## src/rtl/ines_prg_loader.sv

```systemverilog
// Streaming iNES loader: validates the header, programs PRG-ROM (mirroring 1-bank images),
// drops CHR, and holds the CPU in reset until done. Optional: INES_LOADER_TRAINER_SKIP_EN.
module ines_prg_loader #(
  parameter logic [15:0] PRG_BASE   = 16'h8000,
  parameter logic [15:0] MIRROR_OFS = 16'h4000
) (
  input  logic        ROM_CLK,
  input  logic        RESET,
  input  logic        in_valid,
  input  logic [7:0]  in_data,
  output logic        in_ready,
  output logic        rom_prgmr_wren,
  output logic [15:0] rom_prgmr_addr,
  output logic [7:0]  rom_prgmr_data,
  output logic        cpu_reset_n,
  output logic        done,
  output logic        error
);

  typedef enum logic [2:0] {
    HDR,
`ifdef INES_LOADER_TRAINER_SKIP_EN
    TRAIN,
`endif
    PRG,
    MIRR,
    CHR,
    DONE,
    ERR
  } state_t;

  state_t      state_q, state_d, prg_exit;
  logic [3:0]  hdr_cnt_q, hdr_cnt_d;
  logic        two_bank_q, two_bank_d;
  logic [7:0]  chr_banks_q, chr_banks_d;
  logic [14:0] ofs_q, ofs_d;
  logic [20:0] chr_cnt_q, chr_cnt_d, chr_last;
  logic        ready_q, ready_d;
  logic        wren_q, wren_d;
  logic [15:0] addr_q, addr_d;
  logic [7:0]  data_q, data_d;
  logic        done_q, err_q;
  logic [7:0]  magic;
  logic        xfer;
`ifdef INES_LOADER_TRAINER_SKIP_EN
  logic        trainer_q, trainer_d;
  logic [8:0]  trn_cnt_q, trn_cnt_d;
`endif

  assign xfer     = in_valid & ready_q;
  assign chr_last = {chr_banks_q, 13'd0} - 21'd1;
  assign prg_exit = (chr_banks_q != 8'd0) ? CHR : DONE;

  always_comb begin
    unique case (hdr_cnt_q[1:0])
      2'd0:    magic = 8'h4E;
      2'd1:    magic = 8'h45;
      2'd2:    magic = 8'h53;
      default: magic = 8'h1A;
    endcase
  end

  always_comb begin
    state_d     = state_q;
    hdr_cnt_d   = hdr_cnt_q;
    two_bank_d  = two_bank_q;
    chr_banks_d = chr_banks_q;
    ofs_d       = ofs_q;
    chr_cnt_d   = chr_cnt_q;
    wren_d      = 1'b0;
    addr_d      = addr_q;
    data_d      = data_q;
`ifdef INES_LOADER_TRAINER_SKIP_EN
    trainer_d   = trainer_q;
    trn_cnt_d   = trn_cnt_q;
`endif
    case (state_q)
      HDR: if (xfer) begin
        hdr_cnt_d = hdr_cnt_q + 4'd1;
        case (hdr_cnt_q)
          4'd0, 4'd1, 4'd2, 4'd3: if (in_data != magic) state_d = ERR;
          4'd4: begin
            if (in_data != 8'd1 && in_data != 8'd2) state_d = ERR;
            two_bank_d = in_data[1];
          end
          4'd5: chr_banks_d = in_data;
`ifdef INES_LOADER_TRAINER_SKIP_EN
          4'd6: trainer_d = in_data[2];
          4'd15: state_d = trainer_q ? TRAIN : PRG;
`else
          4'd6: if (in_data[2]) state_d = ERR;
          4'd15: state_d = PRG;
`endif
          default: ;
        endcase
      end
`ifdef INES_LOADER_TRAINER_SKIP_EN
      TRAIN: if (xfer) begin
        trn_cnt_d = trn_cnt_q + 9'd1;
        if (trn_cnt_q == 9'h1FF) state_d = PRG;
      end
`endif
      PRG: if (xfer) begin
        wren_d = 1'b1;
        addr_d = PRG_BASE + {1'b0, ofs_q};
        data_d = in_data;
        // 1-bank images advance the offset only after the mirror write
        if (!two_bank_q) state_d = MIRR;
        else begin
          ofs_d = ofs_q + 15'd1;
          if (ofs_q == 15'h7FFF) state_d = prg_exit;
        end
      end
      MIRR: begin
        wren_d  = 1'b1;
        addr_d  = PRG_BASE + {1'b0, ofs_q} + MIRROR_OFS;
        ofs_d   = ofs_q + 15'd1;
        state_d = (ofs_q == 15'h3FFF) ? prg_exit : PRG;
      end
      CHR: if (xfer) begin
        chr_cnt_d = chr_cnt_q + 21'd1;
        if (chr_cnt_q == chr_last) state_d = DONE;
      end
      default: ;
    endcase
  end

  always_comb begin
    ready_d = (state_d == HDR) || (state_d == PRG) || (state_d == CHR);
`ifdef INES_LOADER_TRAINER_SKIP_EN
    if (state_d == TRAIN) ready_d = 1'b1;
`endif
  end

  always_ff @(posedge ROM_CLK) begin
    if (RESET) begin
      state_q     <= HDR;
      hdr_cnt_q   <= '0;
      two_bank_q  <= 1'b0;
      chr_banks_q <= '0;
      ofs_q       <= '0;
      chr_cnt_q   <= '0;
      ready_q     <= 1'b0;
      wren_q      <= 1'b0;
      addr_q      <= '0;
      data_q      <= '0;
      done_q      <= 1'b0;
      err_q       <= 1'b0;
`ifdef INES_LOADER_TRAINER_SKIP_EN
      trainer_q   <= 1'b0;
      trn_cnt_q   <= '0;
`endif
    end else begin
      state_q     <= state_d;
      hdr_cnt_q   <= hdr_cnt_d;
      two_bank_q  <= two_bank_d;
      chr_banks_q <= chr_banks_d;
      ofs_q       <= ofs_d;
      chr_cnt_q   <= chr_cnt_d;
      ready_q     <= ready_d;
      wren_q      <= wren_d;
      addr_q      <= addr_d;
      data_q      <= data_d;
      // done lags DONE entry so the CPU leaves reset after the final write has landed
      done_q      <= (state_q == DONE);
      err_q       <= (state_d == ERR);
`ifdef INES_LOADER_TRAINER_SKIP_EN
      trainer_q   <= trainer_d;
      trn_cnt_q   <= trn_cnt_d;
`endif
    end
  end

  assign in_ready       = ready_q;
  assign rom_prgmr_wren = wren_q;
  assign rom_prgmr_addr = addr_q;
  assign rom_prgmr_data = data_q;
  assign cpu_reset_n    = done_q;
  assign done           = done_q;
  assign error          = err_q;

endmodule

```

## config.mk

```make
export PLATFORM = ihp-sg13g2
export DESIGN_NAME = ines_prg_loader
export DESIGN_NICKNAME = d
export VERILOG_FILES = /design/src/rtl/ines_prg_loader.sv
export SDC_FILE = /design/constraint.sdc
export NUM_CORES = 1
export LEC_CHECK = 0
export BUFFER_PORTS_ARGS = -buffer_cell sg13g2_buf_4
export CORE_MARGIN = 20
export CORE_UTILIZATION = 30
export DETAILED_ROUTE_END_ITERATION = 8
export PLACE_DENSITY = 0.45
export SETUP_SLACK_MARGIN = 0.2
export SKIP_CTS_REPAIR_TIMING = 1
export SYNTH_ARGS = -nofsm -noshare
export SYNTH_HDL_FRONTEND = slang
export SYNTH_SLANG_ARGS = --single-unit
```

## constraint.sdc

```tcl
create_clock -name ROM_CLK -period 1.3 [get_ports ROM_CLK]
set_input_delay 0.13 -clock ROM_CLK [delete_from_list [all_inputs] [get_ports ROM_CLK]]
set_output_delay 0.13 -clock ROM_CLK [all_outputs]
set_load 0.02 [all_outputs]
```

==> summary.md, run 1 <==
| Metric | Value |
|---|---|
| Most used routing layer | `Metal2` |
| Largest net degree at the start of global routing | `17` |
| Metal4 GRT Util | `0` |
| Clock Tree Buf Depth | `2` |
| DR WL/cell | `21.07 um` |
| Drt first pass iters | `4` |
| Synth area leaders | `dfrbpq_1 51%, nand2_1 6.4%, xnor2_1 5.3%` |
| GR Util Metal3 | `0.08559` |
| RSZ-0062 raised after global routing | `true` |
| Starting DRT DRC Count | `140` |
| Reg area | `around 4000 um^2` |
| Fin crit share | `1.066` |
| CP Capture Type | `flop` |
| Fillers | `1494` |
| Antenna Nets Post-Route | `0` |
| Minimum clock period | `1386 ps` |
| CTS Buf Count | `17` |
| Slew @ Worst Pin | `266.6 ps` |
| Depth of the worst register-to-register path | `11` |
| Max-cap violations | `0` |
| Total global routing overflow | `0` |
| Critical R2R Launch | `chr_banks_q[4]` |
| Clock slew at reported path FFs | `30 ps` |
| Post-Syn Area | `7704 um^2` |
| Peak supply drop | `0.008480 V` |
| Num tapcells | `0` |
| First-pass GRT wire length | `23.02 mm` |
| Design area | `between 10000 and 15000 um^2` |
| Max FO, Critical Path | `3` |
| Finished Core Util | `0.4450` |
| Routability cong. | `0.4800` |
| Fin. Hold Viols | `0` |
| Worst setup SP type | `flop` |
| Rel. slew slack | `0.8937` |
| Seq/Total Area, Yosys | `0.5087` |
| IO Count | `40` |
| Inserted Diodes | `0` |
| Failing checks | `fanout limit, setup timing` |
| Worst r2r dst | `error` |
| Clk root buf | `buf_8` |
| Die height | `200.3 um` |
| CTS tree | `built` |
| Cells after synthesis | `454` |
| Slew Limit Fails | `0` |
| Rows | `41` |
| # setup viols final | `11` |
| PwrDens | `610.3 nW/um^2` |
| Status | `finished with violations` |
| Synth top area share | `0.5087` |
| Critical path arrival | `1580 ps` |
| Hold Path End | `rom_prgmr_data[0]` |
| Max-fanout violation count | `1` |
| Remaining DRCs | `0` |
| Total GRT Usage | `0.05074` |
| I/O Buffers | `39` |
| Vias | `3637` |
| Share of layout cells above drive strength 1 | `0.2468` |
| DP Area | `9315 um^2` |
| Data required time at the worst endpoint | `1490 ps` |
| Metal2 usage | `0.1211` |
| Synth cell types | `37` |
| LEAKAGE | `just over 900 nW` |
| HP Class | `input port to flop` |
| Syn avg cell area | `16.97 um^2` |
| Core ar. | `between 20000 and 25000 um^2` |
| Die Width | `200.3 um` |
| H-tree depth | `4` |
| Clock Latency Late Sink | `300 ps` |
| Synth warn | `1` |
| Vias/cell | `5.130` |
| # nets final | `707` |
| Hold Path Depth | `3` |
| Number of synthesized register bits | `80` |
| Beginning of the critical path | `chr_banks_q[4]` |
| Initial Utilization | `0.3110` |
| Die ar. | `around 40000 um^2` |
| Synth area leader | `dfrbpq_1` |
| Number of global-route vias before repair | `~3.7k` |
| Initial antenna violation count | `0` |
| WL final | `14.94 mm` |
| Crit Path Class | `flop to flop` |
| Clock Sinks | `80` |
| Layout area overhead | `43.10%` |
| Detailed Place HPWL | `about 11 mm` |
| Slack of the worst reg-to-reg path | `-90 ps` |
| FMAX | `0.7215 GHz` |
| Area occupied by multi-input gates | `3680 um^2` |
| Final Worst Setup Slack | `-86.03 ps` |
| Hold Startpoint | `in_data[0]` |
| Clk_skew | `10.19 ps` |
[flip-flops by register name, summed over array words and instances, names as in the netlist]
| register | count |
|---|---|
| chr_banks_q | 8 |
| chr_cnt_q | 21 |
| cpu_reset_n | 1 |
| error | 1 |
| hdr_cnt_q | 4 |
| in_ready | 1 |
| ofs_q | 15 |
| rom_prgmr_addr | 16 |
| rom_prgmr_data | 8 |
| rom_prgmr_wren | 1 |
| state_q | 3 |
| two_bank_q | 1 |
[synth_stat cells]
cell / count
a21o_1: 2
a21oi_1: 30
a221oi_1: 6
a22oi_1: 2
and2_1: 17
and3_1: 1
and3_2: 1
and4_1: 6
buf_1: 16
buf_16: 1
buf_2: 8
buf_4: 3
buf_8: 3
dfrbpq_1: 80
inv_1: 11
mux2_1: 10
nand2_1: 68
nand2_2: 2
nand2b_1: 4
nand2b_2: 1
nand3_1: 20
nand3b_1: 7
nand4_1: 15
nor2_1: 50
nor2_2: 1
nor2b_1: 9
nor3_1: 6
nor3_2: 1
nor4_1: 6
nor4_2: 3
o21ai_1: 7
or2_1: 3
or3_1: 1
or4_1: 2
tiehi: 1
xnor2_1: 28
xor2_1: 22
[cell usage in the layout, fill, tap and decap left out, types with 4 or more instances in the layout]
cell type      netlist  layout
a21oi_1             30       9
a21oi_2              0      21
a221oi_1             6       6
and2_1              17      14
and4_1               6       6
buf_1               16     114
buf_16               1      18
buf_2                8      16
buf_4                3      42
buf_8                3      13
dfrbpq_1            80      73
dfrbpq_2             0       7
dlygate4sd3_1        0       4
inv_1               11      10
mux2_1              10      10
nand2_1             68      34
nand2_2              2      36
nand3_1             20      20
nand3b_1             7       7
nand4_1             15      15
nor2_1              50      47
nor2_2               1       4
nor2b_1              9       7
nor3_2               1       4
nor4_1               6       4
nor4_2               3       5
o21ai_1              7       7
tiehi                1      80
xnor2_1             28      28
xor2_1              22      22
[cell families after synthesis]
kind of cell           Yosys count  share of synthesized area
buffers and inverters           42                    0.05299
AO/OA/AOI/OAI                   47                    0.06099
multiplexers                    10                    0.02355
XOR/XNOR                        50                    0.09421
other                            1                  0.0009421
AND/OR/NAND/NOR                224                     0.2586
flip-flops                      80                     0.5087
[report_power, final]
part,switching (mW),internal (mW)
combinational,0.249,0.230
clock,0.851,1.97
sequential,0.0245,3.40
total,1.12,5.60
[per-layer routing]
layer,up-vias,routed length [um]
Metal1,2000,-
Metal2,1609,8103
Metal3,28,6752
Metal4,0,87
Metal5,-,0
[layout make-up]
cell class                      instances  area share
Clock buffer                           32     0.07785
Inverter                               11    0.005596
Multi-Input combinational cell        331      0.3338
Sequential cell                        80      0.3566
Tie cell                               80     0.05267
Timing Repair Buffer                  175      0.1735
[per-stage QoR]
step                      instances  setup TNS (ps)  setup WS [ps]  hold slack, ps  power (mW)
after floorplan                 533          -8.549         -8.549           235.8       3.667
after global placement          641          -756.5         -134.9           282.7       3.811
after detailed placement        641           -1029         -170.2           291.1       3.809
after CTS                       673           -1308         -184.0          -28.00       6.670
after global routing            709           -3593         -241.0           2.677       6.954
final                           709          -575.1         -86.03           26.07       6.728
[how the worst max path moves through the flow]
stage	endpoint	slack, ps	cells past startpoint
after floorplan	chr_cnt_q[20]	-9	8
after global placement	error	-130	8
after detailed placement	error	-170	9
after CTS	error	-180	9
after global routing	ofs_q[14]	-240	8
final	error	-90	11
[critical path: stages, from the launching register on]
cell and delay, ps:
dfrbpq_1 180, nor3_1 110, buf_2 110, nand3_1 100
buf_4 110, nand3b_1 130, buf_2 120, a21o_1 130
a21oi_2 80, or4_1 120, inv_2 30, and3_1 70
Note: power is estimated with default switching activity, not from simulation.
==> inputs of run 2 (changes only) <==
--- a/config.mk
+++ b/config.mk
@@ -12,6 +12,7 @@
 export PLACE_DENSITY = 0.45
 export SETUP_SLACK_MARGIN = 0.2
 export SKIP_CTS_REPAIR_TIMING = 1
+export SKIP_LAST_GASP = 1
 export SYNTH_ARGS = -nofsm -noshare
 export SYNTH_HDL_FRONTEND = slang
 export SYNTH_SLANG_ARGS = --single-unit
==> summary.md, run 2 (synthesis results as in run 1) <==
| Metric | Value |
|---|---|
| Status | `finished with violations` |
| Failing checks | `fanout limit, setup timing` |
| Largest Register | `chr_cnt_q` |
| CTS tree | `built` |
| Critical R2R Launch | `chr_banks_q[4]` |
| DP Area | `9315 um^2 (unchanged)` |
| Slack of the worst reg-to-reg path | `-100 ps (about the same)` |
| Num tapcells | `0 (unchanged)` |
| Reg area | `3932 um^2 (unchanged)` |
| Clock Latency Late Sink | `310 ps (about the same)` |
| FMAX | `0.7165 GHz (-0.69%)` |
| RSZ-0062 raised after global routing | `true` |
| Crit Path Class | `flop to flop` |
| Total GRT Usage | `0.05074 (unchanged)` |
| Commonest non-fill, non-tap cell in the layout | `buf_1` |
| Antenna Nets Post-Route | `0 (unchanged)` |
| Setup tns final | `-592.8 ps (-17.64 ps)` |
| CP Capture Type | `flop` |
| # setup viols final | `11 (unchanged)` |
| Reg power frac | `0.509 (about the same)` |
| Data required time at the worst endpoint | `1490 ps (about the same)` |
| Critical Path Max Stage Delay | `180 ps (about the same)` |
| Hold Path End | `rom_prgmr_data[3]` |
| Largest net degree at the start of global routing | `17 (unchanged)` |
| Minimum clock period | `1396 ps (+9.672 ps)` |
| Layout area overhead | `42.77%` |
| Fillers | `1498 (+0.27%)` |
| Vias | `3663 (+0.71%)` |
| Gate power share | `0.070 (about the same)` |
| Clock slew at reported path FFs | `30 ps (about the same)` |
| Clk root buf | `buf_8` |
| Core ar. | `24770 um^2 (unchanged)` |
| Power, Total | `6.727 mW (about the same)` |
| Peak supply drop | `0.008389 V (-1.1%)` |
| Most frequent cells in the layout | `114 x buf_1, 80 x tiehi, 73 x dfrbpq_1` |
| Max FO, Critical Path | `3 (unchanged)` |
| Starting DRT DRC Count | `133 (-5.0%)` |
| PwrDens | `611.6 nW/um^2 (+0.21%)` |
| Die Width | `200.3 um (unchanged)` |
| Worst setup SP type | `flop` |
| Fin Hold WS | `24.90 ps (-1.173 ps)` |
| Max FFs per register | `21 (unchanged)` |
| Max-cap violations | `0 (unchanged)` |
| Max-fanout violation count | `1 (unchanged)` |
| Psw | `1.128 mW (+0.37%)` |
| Slew @ Worst Pin | `257.2 ps (-9.399 ps)` |
| Switching share of power | `0.1677 (+0.0006584)` |
| Remaining DRCs | `0 (unchanged)` |
| Drt first pass iters | `4 (unchanged)` |
| Inserted Diodes | `0 (unchanged)` |
| Fin crit share | `1.074 (+0.007440)` |
| Final Worst Setup Slack | `-95.70 ps (-9.672 ps)` |
| Detailed Place HPWL | `11.15 mm (unchanged)` |
| Slowest-stage cell, CP | `dfrbpq_1` |
| Share of layout cells above drive strength 1 | `0.2380 (-0.008798)` |
| Rows | `41 (unchanged)` |
| Initial Utilization | `0.3110 (unchanged)` |
| Die ar. | `40100 um^2 (unchanged)` |
| Vias/cell | `5.159 (+0.57%)` |
| Slew Limit Fails | `0 (unchanged)` |
| Crit path top cell by count | `buf_2` |
| Depth of the worst register-to-register path | `11 (unchanged)` |
| Clock Tree Buf Depth | `2 (unchanged)` |
| Die height | `200.3 um (unchanged)` |
| Clk_skew | `10.58 ps (+0.3949 ps)` |
| Initial antenna violation count | `0 (unchanged)` |
| # nets final | `708 (+0.14%)` |
| CTS Buf Count | `17 (unchanged)` |
| H-tree depth | `4 (unchanged)` |
| Clk network pwr share | `0.420 (about the same)` |
| Hold Startpoint | `in_data[3]` |
| Total global routing overflow | `0 (unchanged)` |
| Number of global-route vias before repair | `3730 (unchanged)` |
| WL final | `15.03 mm (+0.57%)` |
| Cell Chain, Critical Path | `nor3_1 -> buf_2 -> nand3_1 -> buf_4 -> nand3b_1 -> buf_2 -> a21o_1 -> a21oi_2 -> or4_1 -> inv_2 -> and3_1` |
| HP Class | `input port to flop` |
| First-pass GRT wire length | `23.02 mm (unchanged)` |
| Routability cong. | `0.4800 (unchanged)` |
| LEAKAGE | `930.8 nW (about the same)` |
| Design area | `11000 um^2 (-0.23%)` |
| DR WL/cell | `21.16 um (+0.43%)` |
| Area occupied by multi-input gates | `3652 um^2 (-0.74%)` |
| I/O Buffers | `39 (unchanged)` |
| Critical path arrival | `1590 ps (about the same)` |
| Int Pwr | `5.598 mW (-0.10%)` |
| Fin. Hold Viols | `0 (unchanged)` |
| Rel. slew slack | `0.8974 (+0.003749)` |
| Clock Sinks | `80 (unchanged)` |
| Hold Path Depth | `3 (unchanged)` |
| IO Count | `40 (unchanged)` |
| Worst r2r dst | `error` |
-- run 2: through the flow --
stage / cells / setup WS, ps / utilization
floorplan: 533 / -8.549 / -
global placement: 641 / -134.9 / 0.3760
detailed placement: 641 / -170.2 / 0.3760
CTS: 673 / -184.0 / 0.4107
global route: 710 / -241.0 / 0.4440
finish: 710 / -95.70 / 0.4440
-- run 2: worst max path at each step --
stage / start / end / slack [ps]
final: chr_banks_q[4] / error / -100
after global routing: in_ready / ofs_q[14] / -240
after CTS: chr_banks_q[2] / error / -180
after detailed placement: chr_banks_q[2] / error / -170
after global placement: ofs_q[13] / error / -130
after floorplan: state_q[1] / chr_cnt_q[20] / -9
-- run 2: final cells by class --
type / count / area share
clock buffers: 32 / 0.07803
tie cells: 80 / 0.05279
repair buffers: 176 / 0.1740
multi-input cells: 331 / 0.3321
flip-flops and latches: 80 / 0.3575
inverters: 11 / 0.005609
-- run 2: per-layer routing --
layer | vias to the layer above | wire [um] | GRT usage
Metal1 | 2002 | - | -
Metal2 | 1619 | 8137 | 0.1211
Metal3 | 38 | 6739 | 0.08559
Metal4 | 4 | 142 | 0
Metal5 | - | 8 | 0
-- run 2: power by group through the flow --
| stage | Sequential [mW] | Combinational, mW | Clock, mW |
|---|---|---|---|
| floorplan | 3.46 | 0.206 | 0 |
| global placement | 3.46 | 0.356 | 0 |
| detailed placement | 3.46 | 0.353 | 0 |
| CTS | 3.42 | 0.354 | 2.89 |
| global route | 3.43 | 0.517 | 3.00 |
| finish | 3.43 | 0.472 | 2.83 |
-- run 2: critical path, delay by kind of cell, from the launching register on --
family	cells	cell delay, ps
AOI/OAI and AO/OA	2	210
DFF	1	180
buffers and inverters	4	370
and+or+nand+nor	5	530
==> inputs of run 3 (changes only) <==
--- a/config.mk
+++ b/config.mk
@@ -5,9 +5,11 @@
 export SDC_FILE = /design/constraint.sdc
 export NUM_CORES = 1
 export LEC_CHECK = 0
+export ABC_AREA = 1
 export BUFFER_PORTS_ARGS = -buffer_cell sg13g2_buf_4
 export CORE_MARGIN = 20
 export CORE_UTILIZATION = 30
+export CTS_CLUSTER_DIAMETER = 40
 export DETAILED_ROUTE_END_ITERATION = 8
 export PLACE_DENSITY = 0.45
 export SETUP_SLACK_MARGIN = 0.2
==> summary.md, run 3 <==
| Metric | Value |
|---|---|
| Max-cap violations | `0 (unchanged)` |
| Rel. slew slack | `0.9199 (+0.02245)` |
| Synth cell types | `25 (-32%)` |
| Vias | `3814 (+4.1%)` |
| Total GRT Usage | `0.05059 (-0.0001539)` |
| Finished Core Util | `0.4761 (+0.03208)` |
| # setup viols final | `22 (+11)` |
| Remaining DRCs | `0 (unchanged)` |
| Slack of the worst reg-to-reg path | `-160 ps (-60 ps)` |
| Power, Total | `6.635 mW (-1.4%)` |
| Crit Path Class | `flop to flop` |
| Crit path top cell by count | `nand2_1` |
| Clk root buf | `buf_8` |
| Fin Hold WS | `39.42 ps (+14.52 ps)` |
| Die ar. | `38430 um^2 (-4.2%)` |
| Initial antenna violation count | `0 (unchanged)` |
| Data required time at the worst endpoint | `1490 ps (about the same)` |
| Placed instance count | `723 (+13%)` |
| Initial Utilization | `0.3106 (-0.0003458)` |
| Inserted Diodes | `0 (unchanged)` |
| FMAX | `0.6848 GHz (-4.4%)` |
| Rows | `40 (-2.4%)` |
| Largest Register | `chr_cnt_q` |
| Minimum clock period | `1460 ps (+64.61 ps)` |
| CTS tree | `built` |
| Commonest non-fill, non-tap cell in the layout | `buf_1` |
| Synth area leader | `dfrbpq_1` |
| Worst r2r dst | `error` |
| Status | `finished with violations` |
| Largest net degree at the start of global routing | `17 (unchanged)` |
| Syn avg cell area | `14.76 um^2 (-13%)` |
| Routability cong. | `0.4816 (+0.33%)` |
| Max FFs per register | `21 (unchanged)` |
| Psw | `1.078 mW (-4.5%)` |
| Int Pwr | `5.556 mW (-0.75%)` |
| Drt first pass iters | `4 (unchanged)` |
| Critical Path Max Stage Delay | `180 ps (about the same)` |
| Number of synthesized register bits | `80 (unchanged)` |
| Share of layout cells above drive strength 1 | `0.2578 (+0.01976)` |
| Num tapcells | `0 (unchanged)` |
| Clk_skew | `16.13 ps (+5.552 ps)` |
| CP top delay family | `simple AND/OR/NAND/NOR gates` |
| Prevailing post-synth register cell | `dfrbpq_1` |
| Die height | `196.0 um (-2.1%)` |
| Die Width | `196.0 um (-2.1%)` |
| Hold Startpoint | `in_data[7]` |
| LEAKAGE | `828.3 nW (-11%)` |
| Core ar. | `23510 um^2 (-5.1%)` |
| Clk network pwr share | `0.424 (+0.004)` |
| Most frequent cells in the layout | `148 x buf_1, 80 x tiehi, 74 x dfrbpq_1` |
| Clock Sinks | `80 (unchanged)` |
| Cells after synthesis | `495 (+9.0%)` |
| # nets final | `801 (+13%)` |
| Hold Path Depth | `3 (unchanged)` |
| Switching share of power | `0.1625 (-0.005249)` |
| PwrDens | `592.7 nW/um^2 (-3.1%)` |
| Fin crit share | `1.123 (+0.04970)` |
| Total global routing overflow | `0 (unchanged)` |
| Clock Latency Late Sink | `310 ps (about the same)` |
| Critical R2R Launch | `ofs_q[10]` |
| DR WL/cell | `17.99 um (-15%)` |
| Max FO, Critical Path | `3 (unchanged)` |
| Worst setup SP type | `flop` |
| CP bufs+invs | `3 (-1)` |
| First-pass GRT wire length | `22.61 mm (-1.8%)` |
| Clock slew at reported path FFs | `30 ps (about the same)` |
| Layout area overhead | `53.25%` |
| Cell Chain, Critical Path | `inv_1 -> nor4_1 -> buf_2 -> nand2_1 -> nor3_1 -> buf_2 -> nand3_1 -> nand2_1 -> nand2_1 -> nand2_1 -> nand2_1 -> nand2_2 -> nand2_1 -> nand2b_1 -> nand2_2 -> nor2_2` |
| Design area | `11190 um^2 (+1.8%)` |
| Synth warn | `1 (unchanged)` |
| Peak supply drop | `0.01483 V (+77%)` |
| Critical path arrival | `1650 ps (+60 ps)` |
| Detailed Place HPWL | `10.84 mm (-2.7%)` |
| RSZ-0062 raised after global routing | `true` |
| Max-fanout violation count | `1 (unchanged)` |
| Number of global-route vias before repair | `3851 (+3.2%)` |
| Gate power share | `0.060 (-0.010)` |
| DP Area | `9350 um^2 (+0.37%)` |
| CP Capture Type | `flop` |
| CTS Buf Count | `17 (unchanged)` |
| Starting DRT DRC Count | `126 (-5.3%)` |
| Final Worst Setup Slack | `-160.3 ps (-64.61 ps)` |
| Slew Limit Fails | `0 (unchanged)` |
| IO Count | `40 (unchanged)` |
| Hold Path End | `chr_banks_q[7]` |
| Post-Layout Cell Count | `803 (+13%)` |
| Synth top area share | `0.5365 (+0.02780)` |
| Slew @ Worst Pin | `200.9 ps (-56.30 ps)` |
| H-tree depth | `4 (unchanged)` |
| Antenna Nets Post-Route | `0 (unchanged)` |
| Post-Syn Area | `7305 um^2 (-5.2%)` |
| Most instantiated library cell after synthesis | `dfrbpq_1` |
| Clock Tree Buf Depth | `2 (unchanged)` |
| HP Class | `input port to flop` |
| WL final | `14.45 mm (-3.9%)` |
| Most frequent cells after synthesis | `80 x dfrbpq_1, 68 x inv_1, 64 x nand2_1, 61 x nor2_1, 51 x a21oi_1` |
| Synth area leaders | `dfrbpq_1 54%, nand2_1 6.4%, a21oi_1 6.3%` |
| Slowest-stage cell, CP | `dfrbpq_1` |
| Reg power frac | `0.516 (+0.007)` |
| Seq/Total Area, Yosys | `0.5365 (+0.02780)` |
| Fin. Hold Viols | `0 (unchanged)` |
| Depth of the worst register-to-register path | `16 (+5)` |
| Failing checks | `fanout limit, setup timing` |
| Vias/cell | `4.750 (-7.9%)` |
| I/O Buffers | `39 (unchanged)` |
==> run 3: changes by cell type after synthesis, sizes merged, moves of 11 or more <==
cell,previous run,this run
a21oi,30,51
and2,17,1
buf,31,16
inv,11,69
nand4,15,4
nor2,51,70
nor3,7,41
o21ai,7,37
xnor2,28,7
xor2,22,1
==> run 3: cells by family after synthesis <==
group / count (synthesis) / synth area share
other cells: 1 / 0.0009936
compound gates: 91 / 0.1140
flops: 80 / 0.5365
simple gates: 230 / 0.2650
buf+inv: 85 / 0.06756
xor+xnor: 8 / 0.01590
==> run 3: final cells by class <==
type,instances,area (um^2)
inverter,69,417.3
tie,80,580.6
clock buffer,32,858.2
timing repair buffer,213,2224
sequential,80,3930
multi-input combinational,329,3184
fill,1471,12320
==> run 3: tightest hold or removal path, delay by kind of cell <==
kind,cells,cell delay (ps)
AOI/OAI and AO/OA,2,110
buffers and inverters,1,60
==> run 3: worst max path at each step <==
stage,to,depth (start not counted),startpoint,slack [ps]
2_1_floorplan,error,13,chr_banks_q[0],-90
3_3_place_gp,in_ready,13,chr_banks_q[1],-190
3_5_place_dp,error,13,chr_banks_q[1],-230
4_1_cts,error,13,chr_banks_q[1],-250
5_1_grt,state_q[0],14,chr_banks_q[0],-300
6_report,error,16,ofs_q[10],-160
==> run 3: routing by layer <==
layer / routed length (um) / global-route usage / vias to the layer above
Metal5: 0 / 0 / -
Metal4: 69 / 0 / 0
Metal3: 6206 / 0.08283 / 16
Metal2: 8172 / 0.1240 / 1602
Metal1: - / - / 2196
==> run 3: stage by stage <==
stage / TNS [ps] / setup slack [ps]
2_1_floorplan: -381.4 / -94.84
4_1_cts: -1768 / -247.1
5_1_grt: -6172 / -304.0
3_3_place_gp: -1025 / -190.4
3_5_place_dp: -1456 / -226.3
6_report: -1732 / -160.3
==> run 3: power by group through the flow <==
stage | logic, mW | clock network [mW] | registers [mW]
after floorplan | 0.149 | 0 | 3.48
after global placement | 0.325 | 0 | 3.45
after detailed placement | 0.325 | 0 | 3.45
after CTS | 0.327 | 2.89 | 3.42
after global routing | 0.440 | 3.00 | 3.43
final | 0.397 | 2.81 | 3.42
